===== config.mk =====
export PLATFORM = ihp-sg13g2
export DESIGN_NAME = eca_engine
export DESIGN_NICKNAME = d
export VERILOG_FILES = /design/src/rtl/eca_pkg.sv /design/src/rtl/eca_step.sv /design/src/rtl/eca_engine.sv
export SDC_FILE = /design/constraint.sdc
export NUM_CORES = 1
export LEC_CHECK = 0
export BUFFER_PORTS_ARGS = -buffer_cell sg13g2_buf_1
export CAP_MARGIN = 10
export CORE_ASPECT_RATIO = 0.9
export CORE_MARGIN = 20
export CORE_UTILIZATION = 55
export CTS_BUF_LIST = sg13g2_buf_8
export DETAILED_ROUTE_END_ITERATION = 12
export PLACE_DENSITY = 0.73
export SLEW_MARGIN = 30
export SYNTH_ARGS = -nofsm -noshare
export SYNTH_HDL_FRONTEND = slang
export SYNTH_SLANG_ARGS = --single-unit

===== constraint.sdc =====
create_clock -name clk -period 1.2 [get_ports clk]
set_input_delay 0.24 -clock clk [delete_from_list [all_inputs] [get_ports clk]]
set_output_delay 0.24 -clock clk [all_outputs]
set_load 0.005 [all_outputs]

===== src/rtl/eca_pkg.sv =====
// eca_pkg: shared types, widths and helpers for the elementary cellular-automaton engine.
package eca_pkg;
  typedef enum logic [1:0] {IDLE, STEP, DRAIN} state_t;
  localparam int OUT_W = 16;
  localparam int IN_W = 8;
  function automatic int idx_w(input int width);
    return (width / OUT_W > 1) ? $clog2(width / OUT_W) : 1;
  endfunction
endpackage


===== src/rtl/eca_step.sv =====
// eca_step: one combinational generation of an elementary rule over the whole row.
module eca_step #(
  parameter int WIDTH = 256
) (
  input  logic [WIDTH-1:0] row,
  input  logic [7:0]       rule,
  input  logic             wrap,
  output logic [WIDTH-1:0] nxt
);
  logic [WIDTH+1:0] ext;
  // ext[j+1] mirrors row[j]; the two guard cells hold the boundary values
  assign ext = {wrap & row[0], row, wrap & row[WIDTH-1]};
  for (genvar i = 0; i < WIDTH; i++) begin : g_cell
    assign nxt[i] = rule[ext[i +: 3]];
  end
endmodule


===== src/rtl/eca_engine.sv =====
// eca_engine: loadable WIDTH-cell elementary CA row, run for N generations, streamed out in 16-bit words.
module eca_engine import eca_pkg::*; #(
  parameter int WIDTH = 256,
  parameter int GEN_W = 8
) (
  input  logic             clk,
  input  logic             rst,
  input  logic [7:0]       rule,
  input  logic             wrap,
  input  logic [GEN_W-1:0] gens,
  input  logic             start,
  input  logic             load_valid,
  input  logic [7:0]       load_data,
  output logic             load_ready,
  output logic             busy,
  output logic             out_valid,
  output logic [15:0]      out_data,
  input  logic             out_ready,
  output logic             done
);
  localparam int NW = WIDTH / OUT_W;
  localparam int IW = idx_w(WIDTH);
  localparam logic [IW-1:0] LAST = IW'(NW - 1);
  state_t           state_q, state_d;
  logic [WIDTH-1:0] row_q, row_d, step_row;
  logic [7:0]       rule_q, rule_d;
  logic             wrap_q, wrap_d;
  logic [GEN_W-1:0] cnt_q, cnt_d;
  logic [IW-1:0]    idx_q, idx_d;
  logic             done_q, done_d;
  logic [OUT_W-1:0] words [NW];

  eca_step #(.WIDTH(WIDTH)) u_step (
    .row (row_q),
    .rule(rule_q),
    .wrap(wrap_q),
    .nxt (step_row)
  );

  for (genvar k = 0; k < NW; k++) begin : g_word
    assign words[k] = row_q[WIDTH-1-OUT_W*k -: OUT_W];
  end

  assign load_ready = (state_q == IDLE) && !start;
  assign busy       = state_q != IDLE;
  assign out_valid  = state_q == DRAIN;
  assign out_data   = out_valid ? words[idx_q] : '0;
  assign done       = done_q;

  always_comb begin
    state_d = state_q;
    row_d   = row_q;
    rule_d  = rule_q;
    wrap_d  = wrap_q;
    cnt_d   = cnt_q;
    idx_d   = idx_q;
    done_d  = 1'b0;
    case (state_q)
      IDLE: begin
        if (start) begin
          rule_d  = rule;
          wrap_d  = wrap;
          cnt_d   = gens;
          idx_d   = '0;
          state_d = (gens == '0) ? DRAIN : STEP;
        end else if (load_valid) begin
          row_d = {row_q[WIDTH-IN_W-1:0], load_data};
        end
      end
      STEP: begin
        row_d   = step_row;
        cnt_d   = cnt_q - 1'b1;
        state_d = (cnt_q == GEN_W'(1)) ? DRAIN : STEP;
      end
      DRAIN: begin
        if (out_ready) begin
          idx_d   = (idx_q == LAST) ? '0 : idx_q + 1'b1;
          state_d = (idx_q == LAST) ? IDLE : DRAIN;
          done_d  = idx_q == LAST;
        end
      end
      default: state_d = IDLE;
    endcase
  end

  always_ff @(posedge clk) begin
    if (rst) begin
      state_q <= IDLE;
      row_q   <= '0;
      rule_q  <= '0;
      wrap_q  <= 1'b0;
      cnt_q   <= '0;
      idx_q   <= '0;
      done_q  <= 1'b0;
    end else begin
      state_q <= state_d;
      row_q   <= row_d;
      rule_q  <= rule_d;
      wrap_q  <= wrap_d;
      cnt_q   <= cnt_d;
      idx_q   <= idx_d;
      done_q  <= done_d;
    end
  end
endmodule


===== ihp-sg13g2_excerpts/config.mk =====
# Excerpt of ihp-sg13g2/config.mk
# The design's config.mk overrides what is set with ?=.
export DONT_USE_CELLS += \
sg13g2_lgcp_1 \
sg13g2_sighold \
sg13g2_slgcp_1 \
sg13g2_dfrbp_2
export IO_PLACER_V ?= Metal2
export IO_PLACER_H ?= Metal3
export CORE_MARGIN ?= 17.5
export PLACE_DENSITY ?= 0.65
export MIN_ROUTING_LAYER    ?= Metal2
export MAX_ROUTING_LAYER    ?= Metal5

===== ihp-sg13g2_excerpts/tech.lef =====
# Excerpt of ihp-sg13g2/lef/sg13g2_tech.lef
LAYER Metal2
  TYPE ROUTING ;
  DIRECTION VERTICAL ;
  PITCH 0.48 ;
  WIDTH 0.20 ;
END Metal2
LAYER Metal3
  TYPE ROUTING ;
  DIRECTION HORIZONTAL ;
  PITCH 0.42 ;
  WIDTH 0.20 ;
END Metal3
LAYER Metal4
  TYPE ROUTING ;
  DIRECTION VERTICAL ;
  PITCH 0.48 ;
  WIDTH 0.20 ;
END Metal4
LAYER Metal5
  TYPE ROUTING ;
  DIRECTION HORIZONTAL ;
  PITCH 0.42 ;
  WIDTH 0.20 ;
END Metal5
# Excerpt of ihp-sg13g2/lef/sg13g2_stdcell.lef
SITE CoreSite
  CLASS CORE ;
  SIZE 0.48 BY 3.78 ;
END CoreSite

===== ihp-sg13g2_excerpts/setRC.tcl =====
# Excerpt of ihp-sg13g2/setRC.tcl
# Resistance in kohm and capacitance in pF, per um of wire. Final timing uses extracted values instead.
set_layer_rc -layer Metal2 -resistance 2.53519E-03 -capacitance 1.69121E-04
set_layer_rc -layer Metal3 -resistance 1.54329E-03 -capacitance 1.82832E-04
set_layer_rc -layer Metal4 -resistance 6.31424E-04 -capacitance 1.66454E-04
set_layer_rc -layer Metal5 -resistance 6.84051E-04 -capacitance 8.57431E-05
set_wire_rc -signal -resistance 2.07259E-03 -capacitance 1.73072E-04
set_wire_rc -clock -resistance 2.48603E-03 -capacitance 1.44812E-04

===== ihp-sg13g2_excerpts/cells.lib =====
/* An excerpt, not the whole library; the values are those that the flow read. It holds, for a
   selection of cell families, the type with the most total area after synthesis of run 1. It also
   covers part of the worst setup path after layout of run 1. Some of that path's arcs have their
   delay table, with only the index points near the path's slews and loads. Where several tables fit
   an arc's edges, the slowest sets its delay; tables that set no delay on this path are left out.
   The other tables are samples, cut to their first index points. Other cells, attributes and tables
   are omitted. */
/* ihp-sg13g2/lib/sg13g2_stdcell_typ_1p20V_25C.lib */
library (sg13g2_stdcell_typ_1p20V_25C) {
  delay_model : table_lookup;
  capacitive_load_unit (1,pf);
  leakage_power_unit : "1pW";
  time_unit : "1ns";
  voltage_unit : "1V";
  input_threshold_pct_fall : 50;
  input_threshold_pct_rise : 50;
  nom_temperature : 25;
  nom_voltage : 1.2;
  output_threshold_pct_fall : 50;
  output_threshold_pct_rise : 50;
  slew_lower_threshold_pct_fall : 20;
  slew_lower_threshold_pct_rise : 20;
  slew_upper_threshold_pct_fall : 80;
  slew_upper_threshold_pct_rise : 80;
  operating_conditions (sg13g2_stdcell_typ_1p20V_25C) {
    process : 1;
    temperature : 25;
    voltage : 1.2;
  }
  power_lut_template (POWER_7x7ds1) {
    variable_1 : input_transition_time;
    variable_2 : total_output_net_capacitance;
  }
  lu_table_template (TIMING_DELAY_7x7ds1) {
    variable_1 : input_net_transition;
    variable_2 : total_output_net_capacitance;
  }
  power_lut_template (passive_POWER_7x1ds1) {
    variable_1 : input_transition_time;
  }
  cell (sg13g2_buf_1) {
    area : 7.2576;
    pin (X) {
      direction : "output";
      function : "A";
      timing () {
        related_pin : "A";
        timing_sense : positive_unate;
        timing_type : combinational;
        cell_fall (TIMING_DELAY_7x7ds1) {
          index_1 ("0.0186, 0.0966");
          index_2 ("0.001, 0.0234, 0.039");
          values ( \
            "0.0526983, 0.107891, 0.142774", \
            "0.0854813, 0.142136, 0.177085" \
          );
        }
      }
    }
    pin (A) {
      direction : "input";
      capacitance : 0.00226339;
      rise_capacitance : 0.00229273;
      fall_capacitance : 0.00223405;
    }
  }
  cell (sg13g2_buf_2) {
    area : 9.072;
    cell_leakage_power : 181.545;
    pin (X) {
      direction : "output";
      function : "A";
    }
    pin (A) {
      direction : "input";
      capacitance : 0.00261926;
      rise_capacitance : 0.002663;
      fall_capacitance : 0.00257552;
    }
  }
  cell (sg13g2_dfrbpq_1) {
    area : 48.9888;
    cell_leakage_power : 510.516;
    pin (Q) {
      direction : "output";
      function : "IQ";
    }
    pin (CLK) {
      direction : "input";
      capacitance : 0.00276968;
      rise_capacitance : 0.00296935;
      fall_capacitance : 0.00253673;
      internal_power () {
        rise_power (passive_POWER_7x1ds1) {
          index_1 ("0.0186, 0.0966");
          values ( \
            "0.0110468, 0.0106605" \
          );
        }
      }
    }
    pin (D) {
      direction : "input";
      capacitance : 0.00141962;
      rise_capacitance : 0.00140953;
      fall_capacitance : 0.00142972;
    }
    pin (RESET_B) {
      direction : "input";
      capacitance : 0.00508666;
      rise_capacitance : 0.00509659;
      fall_capacitance : 0.00507838;
    }
    ff (IQ,IQN) {
      clear : "RESET_B'";
      clocked_on : "CLK";
      next_state : "D";
    }
  }
  cell (sg13g2_dfrbpq_2) {
    area : 50.8032;
    pin (Q) {
      direction : "output";
      function : "IQ";
      timing () {
        related_pin : "CLK";
        timing_sense : non_unate;
        timing_type : rising_edge;
        cell_fall (TIMING_DELAY_7x7ds1) {
          index_1 ("0.0186, 0.0966, 0.174");
          index_2 ("0.0468, 0.078, 0.1296");
          values ( \
            "0.229169, 0.264228, 0.321604", \
            "0.266674, 0.301771, 0.359087", \
            "0.291984, 0.327085, 0.384473" \
          );
        }
      }
    }
    pin (CLK) {
      direction : "input";
      capacitance : 0.00277906;
      rise_capacitance : 0.00297907;
      fall_capacitance : 0.00254571;
    }
    pin (D) {
      direction : "input";
      capacitance : 0.00142328;
      rise_capacitance : 0.00141333;
      fall_capacitance : 0.00143324;
    }
    pin (RESET_B) {
      direction : "input";
      capacitance : 0.00513072;
      rise_capacitance : 0.00514108;
      fall_capacitance : 0.00512209;
    }
    ff (IQ,IQN) {
      clear : "RESET_B'";
      clocked_on : "CLK";
      next_state : "D";
    }
  }
  cell (sg13g2_mux4_1) {
    area : 38.1024;
    cell_leakage_power : 464.975;
    pin (X) {
      direction : "output";
      function : "(A0*(!S0*!S1))+(A1*(S0*!S1))+(A2*(!S0*S1))+(A3*(S0*S1))";
      internal_power () {
        related_pin : "S1";
        rise_power (POWER_7x7ds1) {
          index_1 ("0.0186, 0.0966, 0.174");
          index_2 ("0.001, 0.0234");
          values ( \
            "0.00743647, 0.00773567", \
            "0.00772987, 0.00809227", \
            "0.00800182, 0.00827592" \
          );
        }
      }
    }
    pin (A0) {
      direction : "input";
      capacitance : 0.0027824;
      rise_capacitance : 0.00282588;
      fall_capacitance : 0.00273892;
    }
    pin (A1) {
      direction : "input";
      capacitance : 0.00275974;
      rise_capacitance : 0.00280055;
      fall_capacitance : 0.00271894;
    }
    pin (A2) {
      direction : "input";
      capacitance : 0.00278105;
      rise_capacitance : 0.0028228;
      fall_capacitance : 0.0027393;
    }
    pin (A3) {
      direction : "input";
      capacitance : 0.00284281;
      rise_capacitance : 0.00288339;
      fall_capacitance : 0.00280222;
    }
    pin (S0) {
      direction : "input";
      capacitance : 0.00824878;
      rise_capacitance : 0.00983066;
      fall_capacitance : 0.0066669;
    }
    pin (S1) {
      direction : "input";
      capacitance : 0.00501805;
      rise_capacitance : 0.0050733;
      fall_capacitance : 0.0049628;
    }
  }
  cell (sg13g2_nand3_1) {
    area : 9.072;
    pin (Y) {
      direction : "output";
      function : "!(A*B*C)";
      timing () {
        related_pin : "C";
        timing_sense : negative_unate;
        timing_type : combinational;
        cell_fall (TIMING_DELAY_7x7ds1) {
          index_1 ("0.0186, 0.0966, 0.174");
          index_2 ("0.001, 0.0234, 0.039");
          values ( \
            "0.0571511, 0.192513, 0.285443", \
            "0.0828929, 0.223763, 0.317191", \
            "0.099889, 0.250183, 0.344842" \
          );
        }
      }
    }
    pin (A) {
      direction : "input";
      capacitance : 0.00287977;
      rise_capacitance : 0.00291574;
      fall_capacitance : 0.0028438;
    }
    pin (B) {
      direction : "input";
      capacitance : 0.00300949;
      rise_capacitance : 0.00311491;
      fall_capacitance : 0.00290407;
    }
    pin (C) {
      direction : "input";
      capacitance : 0.00297917;
      rise_capacitance : 0.00310025;
      fall_capacitance : 0.00285809;
    }
  }
  cell (sg13g2_nor2b_1) {
    area : 9.072;
    pin (Y) {
      direction : "output";
      function : "!(A+!B_N)";
      timing () {
        related_pin : "A";
        timing_sense : negative_unate;
        timing_type : combinational;
        cell_rise (TIMING_DELAY_7x7ds1) {
          index_1 ("0.0186, 0.0966");
          index_2 ("0.001, 0.0234");
          values ( \
            "0.035322, 0.168088", \
            "0.0582541, 0.20336" \
          );
        }
      }
    }
    pin (A) {
      direction : "input";
      capacitance : 0.00292348;
      rise_capacitance : 0.00299738;
      fall_capacitance : 0.00284958;
    }
    pin (B_N) {
      direction : "input";
      capacitance : 0.00226593;
      rise_capacitance : 0.00229613;
      fall_capacitance : 0.00223574;
    }
  }
  cell (sg13g2_o21ai_1) {
    area : 9.072;
    cell_leakage_power : 126.64;
    pin (Y) {
      direction : "output";
      function : "!((A1+A2)*B1)";
      timing () {
        related_pin : "B1";
        timing_sense : negative_unate;
        timing_type : combinational;
        when : "(!A1 * A2)";
        cell_rise (TIMING_DELAY_7x7ds1) {
          index_1 ("0.174, 0.3294");
          index_2 ("0.001, 0.0234");
          values ( \
            "0.0625123, 0.18345", \
            "0.0802571, 0.241576" \
          );
        }
      }
    }
    pin (A1) {
      direction : "input";
      capacitance : 0.00337155;
      rise_capacitance : 0.00346418;
      fall_capacitance : 0.00327892;
    }
    pin (A2) {
      direction : "input";
      capacitance : 0.0033406;
      rise_capacitance : 0.00352754;
      fall_capacitance : 0.00315366;
    }
    pin (B1) {
      direction : "input";
      capacitance : 0.00320963;
      rise_capacitance : 0.00329962;
      fall_capacitance : 0.00311964;
    }
  }
}

; Use of the excerpt's cells after synthesis of run 1
[synth_cell_usage]
columns = cell_type, count, area_um2
row1 = mux4_1, 481, 18327.3
row2 = dfrbpq_1, 280, 13716.9
row3 = o21ai_1, 323, 2930.3
row4 = buf_2, 255, 2313.4
row5 = buf_1, 273, 1981.3
row6 = nor2b_1, 127, 1152.1
row7 = nand3_1, 32, 290.3
row8 = types not in the excerpt (28), 1450, 17313.4
row9 = total, 3221, 58024.9

; Slew, load and delay along the final worst setup path of run 1
; Loads are pin plus wire capacitance. Wire resistance can move a delay away from a plain table lookup.
[layout_launch]
path_kind = register to output
launch_clock_arrival_ns = 0.3276
[layout_arcs]
columns = cell_type, pins, edge_in_out, wire_delay_in_ns, in_slew_ns, load_pF, arc_delay_ns
row1 = dfrbpq_2, CLK->Q, rise->fall, 0.0000, 0.0363, 0.0704, 0.2634
row2 = buf_8, A->X, fall->fall, 0.0018, 0.1161, 0.0505, 0.1242
row3 = buf_8, A->X, fall->fall, 0.0002, 0.0361, 0.0132, 0.0757
row4 = buf_1, A->X, fall->fall, 0.0001, 0.0211, 0.0096, 0.0749
row5 = nor2b_1, A->Y, fall->rise, 0.0001, 0.0385, 0.0186, 0.1477
row6 = a221oi_1, C1->Y, rise->fall, 0.0006, 0.1683, 0.0120, 0.1082
row7 = a22oi_1, A2->Y, fall->rise, 0.0002, 0.1216, 0.0061, 0.1291
row8 = nand3_1, C->Y, rise->fall, 0.0001, 0.0981, 0.0210, 0.2088
row9 = o21ai_1, B1->Y, fall->rise, 0.0007, 0.1922, 0.0111, 0.1214
row10 = buf_1, A->X, rise->rise, 0.0002, 0.1432, 0.0157, 0.1392
[layout_capture]
arrival_time_ns = 1.7247
t_required_ns = 0.9600
path_slack_ns = -0.7647

==> impl_metrics.csv, run 1 <==
group,metric,value,unit
global_route,grt_pass1_wl,266,mm
synthesis,ys_types,35,
placed_design,post-place-cells,4072,
timing,finalSetupViolCount,297,
floorplan,nWellTaps,0,
routing,dr_total_vias,37500,
timing,fin_crit_sh,164,%
timing,fin_skew,0.0143,ns
placed_design,place_hpwl,133,mm
routing,avgViaCountPerCell,8.73,
cts,htree_num_levels,3,
final_layout,register_area,0.0137,mm²
timing,drv_slew,0,
final_layout,final_common_cell,"buf_1",
final_layout,multi_input_area,0.0376,mm²
global_route,grt_pass1_vias,32100,
global_route,antenna_found_initial,0,
synthesis,synth_comb_area_leader,"multiplexers",
routing,dr.pass1.iters,7,
final_layout,drive_gt1_share,25.5,%
timing,worst_pin_slew,0.372,ns
timing,rsz0062_at_grt,"true",
routing,wl_metal3,80.7,mm
timing,final-hold-violation-count,0,
routing,wire_per_inst,50.1,µm
floorplan,num_rows,80,
power,ir_worst_vdd,7.64,mV
final_layout,final_util,76.2,%
run_status,status,"complete, but fails checks",
worst_setup_path,cp.arrival,1.72,ns
routing,metal2_length,89.4,mm
floorplan,io-pin-count,50,
timing,slew_headroom,85.2,%
final_layout,area_delta_synth_final,35.7,%
timing,whs,0.0975,ns
cts,numCtsBuffers,45,
final_layout,instances_no_fill,4297,
floorplan,fp.dieArea,0.133,mm²
synthesis,synth_area_per_cell,18.0,µm²
synthesis,seq_area_frac_synth,23.6,%
cts,cts_max_path_buffers,3,
timing,max_freq,509,MHz
floorplan,fp.dieW,382,µm
run,cap_viol_max_count,0,
worst_hold_path,min_path_type,"in -> reg",
routing,drc,0,
placed_design,gp_congestion,0.568,
floorplan,start_util,56.1,%
routing,postRouteAntennaNets,0,
cts,cts-root-buf,"buf_8",
synthesis,synth_ff_type,"dfrbpq_1",
synthesis,ys.warnings.count,1,
synthesis,synthXorXnorAreaFrac,0.0500,%
synthesis,synthSimpleGateAreaFrac,7.69,%
floorplan,coreArea,0.103,mm²
cts,path_clk_slew,0.04,ns
global_route,grt_max_degree,9,
final_layout,fillers,3333,
worst_setup_path,cp-end-kind,"output port",
power,cellPowerDensity,432,mW/mm²
timing,fanout_violations,0,
cts,cts.sinks,280,
worst_setup_path,critPathKind,"reg -> out",
final_layout,final_area,0.0787,mm²
run_status,violations,"negative setup slack",
placed_design,port_buffers,49,
worst_setup_path,critPathMaxFanout,8,
power,p_leak,2.51,µW
timing,layout_setup_ws,-0.765,ns
floorplan,die_h,348,µm
synthesis,synth_compound_area_share,15.1,%
timing,period_minus_slack,1.96,ns
final_layout,final_cell_mix,"608 x buf_1, 481 x mux4_1, 363 x buf_8",
worst_setup_path,crit_path_start_kind,"flop",
final_layout,antenna_cells,0,
cts,cts_tree,"built",
global_route,grt_use_total,17.2,%
placed_design,dp_slack,-0.499,ns
placed_design,place_area,0.0676,mm²
synthesis,muxShareOfSynthArea,40.3,%
routing,wl_metal4,42.3,mm
synthesis,ys_ff_latch,280,
routing,drt-total-wl,215,mm
synthesis,synth_area,0.0580,mm²
synthesis,synthCells,3221,
routing,drtIter0Drc,5379,
global_route,gr-total-overflow,0,
cts,clock_latency,0.33,ns
worst_setup_path,cp.required,0.96,ns
final_layout,num-nets-final,4319,
## critical path: stages (launching register included)
cell	delay (ns)
dfrbpq_2	0.26
buf_8	0.12
buf_8	0.08
buf_1	0.07
nor2b_1	0.15
a221oi_1	0.11
a22oi_1	0.13
nand3_1	0.21
o21ai_1	0.12
buf_1	0.14
## cell usage after synthesis, types with 107 or more instances
cell      count  share of area (%)
nor2b_1     127                2.0
inv_1       113                1.1
mux4_1      481                 32
buf_4       113                2.8
a221oi_1    133                3.3
a22oi_1     134                2.5
buf_2       255                4.0
dfrbpq_1    280                 24
mux2_1      279                8.7
nand2_1     107                1.3
o21ai_1     323                5.0
buf_1       273                3.4
a21oi_1     251                3.9
## metrics by stage
step	power, µW	setup TNS [ns]
floorplan	21200	0
global placement	24100	-24.71
detailed placement	24500	-60.77
CTS	31500	-25.23
global route	34500	-60.71
finish	34000	-41.67
## per-layer routing
metal | part of all wire, % | GRT usage, %
Metal2 | 42 | 41.4
Metal3 | 37 | 24.9
Metal4 | 20 | 4.34
Metal5 | 1.3 | 0.259
## path summary, 6_finish.rpt
path / depth (start not counted) / slack [ns] / start / end
max: 9 / -0.76 / idx_q[0]$_SDFFE_PP0P_ / out_data[14]
min: 3 / 0.1 / rule[3] / rule_q[3]$_SDFFE_PP0P_
max reg2reg: 11 / -0.27 / state_q[0]$_SDFFE_PP0P_ / row_q[133]$_SDFFE_PP0P_
min reg2reg: 2 / 0.33 / cnt_q[5]$_SDFFE_PP0P_ / cnt_q[5]$_SDFFE_PP0P_
## repair_timing
item	CTS	global route
cloned	0	0
resized for setup	519	450
hold endpoints to repair	0	0
hold buffers	0	0
setup buffers	99	107
setup endpoints to repair	257	296
pin swaps	169	218
## power by group
part	internal, µW	switching, µW
clock network	3090	3020
registers	13500	585
logic	7800	5980
total	24400	9580
## logic make-up (layout without fill, tap and decap cells)
| kind of cell | Yosys count | count (layout) |
|---|---|---|
| DFF | 280 | 280 |
| other | 1 | 280 |
| muxes | 760 | 760 |
| and+or+nand+nor | 522 | 522 |
| AOI/OAI and AO/OA | 856 | 856 |
| buffers and inverters | 800 | 1597 |
| xor gates and xnor gates | 2 | 2 |
## final cells by class
| class | instances | share of cell area [%] |
|---|---|---|
| multi-input cells | 2140 | 47.8 |
| repair buffers | 1428 | 29.8 |
| flip-flops and latches | 280 | 17.5 |
| tie cells | 280 | 2.58 |
| clock buffers | 50 | 1.50 |
| inverters | 114 | 0.818 |
| clock inverters | 5 | 0.0346 |
## state kept, by name (all words and copies together), names as in the netlist
name	flops
cnt_q	8
done	1
idx_q	4
row_q	256
rule_q	8
state_q	2
wrap_q	1
No activity file was read; power rests on OpenSTA's default activity.
==> run 2: changes to the inputs <==
- PLACE_DENSITY: 0.73 -> 0.7
- SLEW_MARGIN: 30 -> 0
- clock period: 1.2 -> 2.1 ns (I/O delays scaled with it)
==> impl_metrics.csv, run 2 (synthesized netlist as in run 1, its figures left out) <==
group,metric,value,unit
cts,htree_num_levels,3,
routing,drt-total-wl,152,mm
worst_setup_path,cp.required,1.68,ns
routing,metal2_length,68.2,mm
power,p_leak,2.95,µW
final_layout,largest_reg_flops,256,
run_status,violations,"negative setup slack",
worst_hold_path,holdPathStages,3,
final_layout,top_regs,"row_q: 256 flops, cnt_q: 8 flops, rule_q: 8 flops",
routing,wl_metal3,69.7,mm
cts,path_clk_slew,0.03,ns
final_layout,fillers,5244,
routing,dr_total_vias,29700,
cts,cts.sinks,280,
floorplan,num_rows,80,
cts,cts_max_path_buffers,3,
worst_setup_path,critical-path-top-delay-family,"compound AO/OA/AOI/OAI gates",
timing,final-hold-violation-count,0,
cts,cts_tree,"built",
final_layout,final_cell_mix,"710 x buf_1, 481 x mux4_1, 323 x o21ai_1",
worst_setup_path,critPathKind,"reg -> out",
routing,wl_metal4,13.9,mm
worst_setup_path,critPathMaxStageDelay,0.32,ns
final_layout,final_area,0.0615,mm²
final_layout,drive_gt1_share,6.16,%
timing,layout_setup_ws,-0.0264,ns
global_route,grt_pass1_vias,28600,
routing,avgViaCountPerCell,7.98,
final_layout,multi_input_area,0.0368,mm²
global_route,antenna_found_initial,0,
worst_setup_path,crit_path_start_kind,"flop",
worst_setup_path,cp-end-kind,"output port",
timing,fin_crit_sh,101,%
floorplan,die_h,348,µm
timing,period_minus_slack,2.13,ns
cts,numCtsBuffers,45,
routing,wire_per_inst,41.0,µm
floorplan,coreArea,0.103,mm²
final_layout,num-nets-final,3742,
floorplan,start_util,56.1,%
routing,drc,0,
routing,postRouteAntennaNets,0,
final_layout,final_util,59.5,%
timing,rsz0062_at_grt,"true",
worst_setup_path,cp.arrival,1.71,ns
timing,slew_headroom,80.7,%
cts,cts-root-buf,"buf_8",
timing,drv_slew,0,
floorplan,fp.dieArea,0.133,mm²
timing,finalSetupViolCount,2,
placed_design,port_buffers,49,
timing,fin_skew,0.0134,ns
worst_setup_path,slowest_stage,"a221oi_1",
final_layout,area_delta_synth_final,5.90,%
power,cellPowerDensity,268,mW/mm²
run_status,status,"complete, but fails checks",
worst_setup_path,path_cells,"buf_8 > buf_16 > buf_16 > buf_4 > mux2_1 > nor2_1 > a221oi_1 > a21o_1 > buf_2",
timing,fanout_violations,0,
routing,dr.max_layer_used,"Metal5",
routing,dr.pass1.iters,6,
worst_setup_path,rr_worst_depth,7,
global_route,grt_pass1_wl,224,mm
global_route,gr-total-overflow,0,
power,ir_worst_vdd,17.5,mV
placed_design,gp_congestion,0.596,
floorplan,nWellTaps,0,
worst_hold_path,min_path_type,"in -> reg",
global_route,grt_use_total,14.3,%
worst_setup_path,critical_path_buf_inv_count,5,
timing,max_freq,470,MHz
final_layout,antenna_cells,0,
placed_design,place_hpwl,118,mm
floorplan,io-pin-count,50,
worst_setup_path,cp.depth,9,
final_layout,regMostFlops,"row_q",
global_route,grt_max_degree,9,
placed_design,place_area,0.0597,mm²
timing,worst_pin_slew,0.485,ns
worst_setup_path,critPathMaxFanout,8,
run,cap_viol_max_count,0,
final_layout,final_common_cell,"buf_1",
worst_setup_path,worst_path_most_repeated_cell,"buf_16",
final_layout,register_area,0.0137,mm²
floorplan,fp.dieW,382,µm
cts,clock_latency,0.33,ns
routing,drtIter0Drc,2664,
run 2: cell types whose count changed in the layout (fill, tap and decap cells not counted), moves of 18 or more:
cell	delta
a21oi_1	+94
a21oi_2	-94
buf_1	+102
buf_16	-177
buf_2	-157
buf_4	-55
buf_8	-291
nand2_1	+18
nand2_2	-18
nor2_1	+28
nor2_2	-28
nor2b_1	+23
nor2b_2	-23
run 2: metrics by stage:
step	setup TNS [ns]	worst slack [ns]	hold slack (ns)	cells	total power [µW]
2_1_floorplan	0	0.679	0.282	3500	12100
4_1_cts	-0.0652	-0.0296	0.209	3704	16300
5_1_grt	-0.820	-0.0986	0.216	3719	16900
3_3_place_gp	0	0.237	0.308	3644	12900
3_5_place_dp	-0.0986	-0.0545	0.329	3646	13100
6_report	-0.0319	-0.0264	0.259	3719	16500
run 2: timing repair:
action                     CTS  global route
pin swaps                   19            29
gates resized for setup     50            43
setup buffers                4            15
setup endpoints to repair   16            16
hold buffers                 0             0
run 2: final timing paths:
kind / from / end / slack (ns)
setup / recovery: idx_q[0]$_SDFFE_PP0P_ / out_data[12] / -0.03
setup reg to reg: state_q[1]$_SDFFE_PP0P_ / row_q[97]$_SDFFE_PP0P_ / 0.33
hold reg to reg: cnt_q[5]$_SDFFE_PP0P_ / cnt_q[5]$_SDFFE_PP0P_ / 0.33
hold / removal: rule[7] / rule_q[7]$_SDFFE_PP0P_ / 0.26
run 2: cell type report:
class                           instances  share of cell area [%]
Multi-Input combinational cell       2140                    59.8
Clock buffer                           49                    1.88
Inverter                              114                    1.01
Timing Repair Buffer                  851                    11.6
Clock inverter                          5                  0.0531
Tie cell                              280                    3.31
Sequential cell                       280                    22.3
run 2: power by group:
part           internal, µW  switching, µW
Combinational          2660           2180
Sequential             7730            572
Clock                  1730           1590
Total                 12100           4350
run 2: layer usage:
metal | up-vias | global-route usage, %
Metal2 | 14200 | 33.2
Metal5 | - | 0.0507
Metal3 | 1863 | 23.3
Metal1 | 13500 | -
Metal4 | 71 | 1.61
run 2: worst register-to-register path, delay by kind of cell, from the launching register on:
kind	cells	stage delay, ns
buffers and inverters	4	0.87
AOI/OAI and AO/OA	1	0.16
and+or+nand+nor	2	0.40
DFF	1	0.19
==> run 3: changes to the inputs <==
- CORE_UTILIZATION: 55 -> 60
- PLACE_DENSITY: 0.7 -> default
- PLACE_DENSITY_LB_ADDON: default -> 0.15
==> impl_metrics.csv, run 3 (synthesized netlist as in run 1, its figures left out) <==
group,metric,value,unit
placed_design,port_buffers,49,
global_route,antenna_found_initial,0,
power,swShare,26.4,%
run_status,status,"finished, final reports clean",
final_layout,area_delta_synth_final,5.99,%
cts,cts.sinks,280,
final_layout,final_cell_mix,"727 x buf_1, 481 x mux4_1, 323 x o21ai_1",
power,combPwrFrac,29.6,%
placed_design,place_hpwl,119,mm
timing,layout_setup_ws,0.00654,ns
global_route,grt_pass1_wl,225,mm
placed_design,dp_slack,0.178,ns
routing,drc,0,
routing,wire_per_inst,40.8,µm
global_route,grt_pass1_vias,28500,
placed_design,place_area,0.0600,mm²
timing,worst_pin_slew,0.416,ns
timing,slew_headroom,83.4,%
power,p_seq_share,50.3,%
timing,period_minus_slack,2.09,ns
worst_setup_path,cp.arrival,1.67,ns
power,ir_worst_vdd,6.58,mV
floorplan,io-pin-count,50,
final_layout,num-nets-final,3764,
global_route,grt_max_degree,9,
worst_setup_path,cp-end-kind,"output port",
worst_setup_path,critPathMaxFanout,8,
final_layout,final_common_cell,"buf_1",
floorplan,num_rows,77,
cts,numCtsBuffers,45,
power,p_sw,4350,µW
final_layout,drive_gt1_share,5.93,%
floorplan,fp.dieW,368,µm
routing,postRouteAntennaNets,0,
timing,fin_skew,0.0136,ns
routing,drtIter0Drc,2763,
cts,path_clk_slew,0.04,ns
cts,clock_latency,0.33,ns
floorplan,start_util,60.9,%
power,pwr-share-clk,20.1,%
worst_setup_path,cp.required,1.68,ns
timing,max_freq,478,MHz
floorplan,die_h,335,µm
final_layout,antenna_cells,0,
global_route,grt_use_total,15.6,%
floorplan,nWellTaps,0,
final_layout,regMostFlops,"row_q",
floorplan,fp.dieArea,0.123,mm²
routing,drt-total-wl,153,mm
run,cap_viol_max_count,0,
timing,drv_slew,0,
cts,cts_tree,"built",
timing,setup_tns,0,ns
cts,cts-root-buf,"buf_8",
timing,rsz0062_at_grt,"true",
worst_hold_path,min_path_type,"in -> reg",
power,p_leak,2.44,µW
floorplan,coreArea,0.0953,mm²
final_layout,final_area,0.0615,mm²
placed_design,gp_congestion,0.528,
timing,fanout_violations,0,
worst_setup_path,critPathKind,"reg -> out",
power,cellPowerDensity,268,mW/mm²
timing,fin_crit_sh,99.7,%
routing,dr.pass1.iters,5,
final_layout,largest_reg_flops,256,
timing,final-hold-violation-count,0,
worst_setup_path,crit_path_start_kind,"flop",
cts,cts_max_path_buffers,3,
timing,finalSetupViolCount,0,
routing,dr_total_vias,29500,
final_layout,top_regs,"row_q: 256 flops, cnt_q: 8 flops, rule_q: 8 flops",
routing,avgViaCountPerCell,7.90,
global_route,gr-total-overflow,0,
power,p_int,12100,µW
cts,htree_num_levels,3,
run 3: stage by stage:
stage / util [%] / cells / total power, µW / hold WS, ns
4_1_cts: 64.3 / 3733 / 16300 / 0.225
5_1_grt: 64.6 / 3741 / 17000 / 0.216
6_report: 64.6 / 3741 / 16500 / 0.269
3_5_place_dp: 63.0 / 3679 / 13100 / 0.303
3_3_place_gp: 63.0 / 3679 / 13000 / 0.303
2_1_floorplan: - / 3500 / 12100 / 0.282
run 3: cell type report:
class | count | area, µm²
clock inverter | 5 | 32.7
timing repair buffer | 873 | 7220
inverter | 114 | 626
clock buffer | 49 | 1160
fill | 4646 | 33800
tie | 280 | 2030
multi-input combinational | 2140 | 36700
sequential | 280 | 13700
run 3: power groups by stage:
stage          sequential, µW  clock (µW)  combinational [µW]
2_1_floorplan            7850           0                4240
3_3_place_gp             8340           0                4650
3_5_place_dp             8340           0                4760
4_1_cts                  8270        3290                4770
5_1_grt                  8320        3520                5130
6_report                 8290        3310                4890
run 3: repair_timing:
| item | in CTS | in global routing |
|---|---|---|
| endpoints found under the setup margin | 16 | 16 |
| hold endpoints to repair | 0 | 0 |
| hold buffers | 0 | 0 |
| gates resized for setup | 23 | 46 |
| pin swaps | 8 | 19 |
| setup buffers | 0 | 8 |
run 3: worst paths after layout:
check / slack (ns) / to / depth (start not counted) / start
max: 0.007 / out_data[9] / 7 / idx_q[0]$_SDFFE_PP0P_
min: 0.27 / rule_q[7]$_SDFFE_PP0P_ / 3 / rule[7]
max reg2reg: 0.39 / row_q[97]$_SDFFE_PP0P_ / 7 / state_q[0]$_SDFFE_PP0P_
min reg2reg: 0.31 / cnt_q[5]$_SDFFE_PP0P_ / 2 / cnt_q[5]$_SDFFE_PP0P_
run 3: metal layers:
layer	GRT usage, %	wire length [µm]	vias to the layer above	part of all wire [%]
Metal1	-	-	13600	-
Metal2	36.4	69600	14200	46
Metal3	25.5	70200	1664	46
Metal4	1.27	11700	66	7.7
Metal5	0.299	1060	-	0.70
run 3: worst max-delay path, cell delays in order, from the launching register on:
cell	delay, ns
dfrbpq_2	0.23
buf_8	0.11
mux2_1	0.17
nand2_2	0.08
mux2_1	0.13
a221oi_1	0.35
a21o_1	0.18
buf_2	0.09
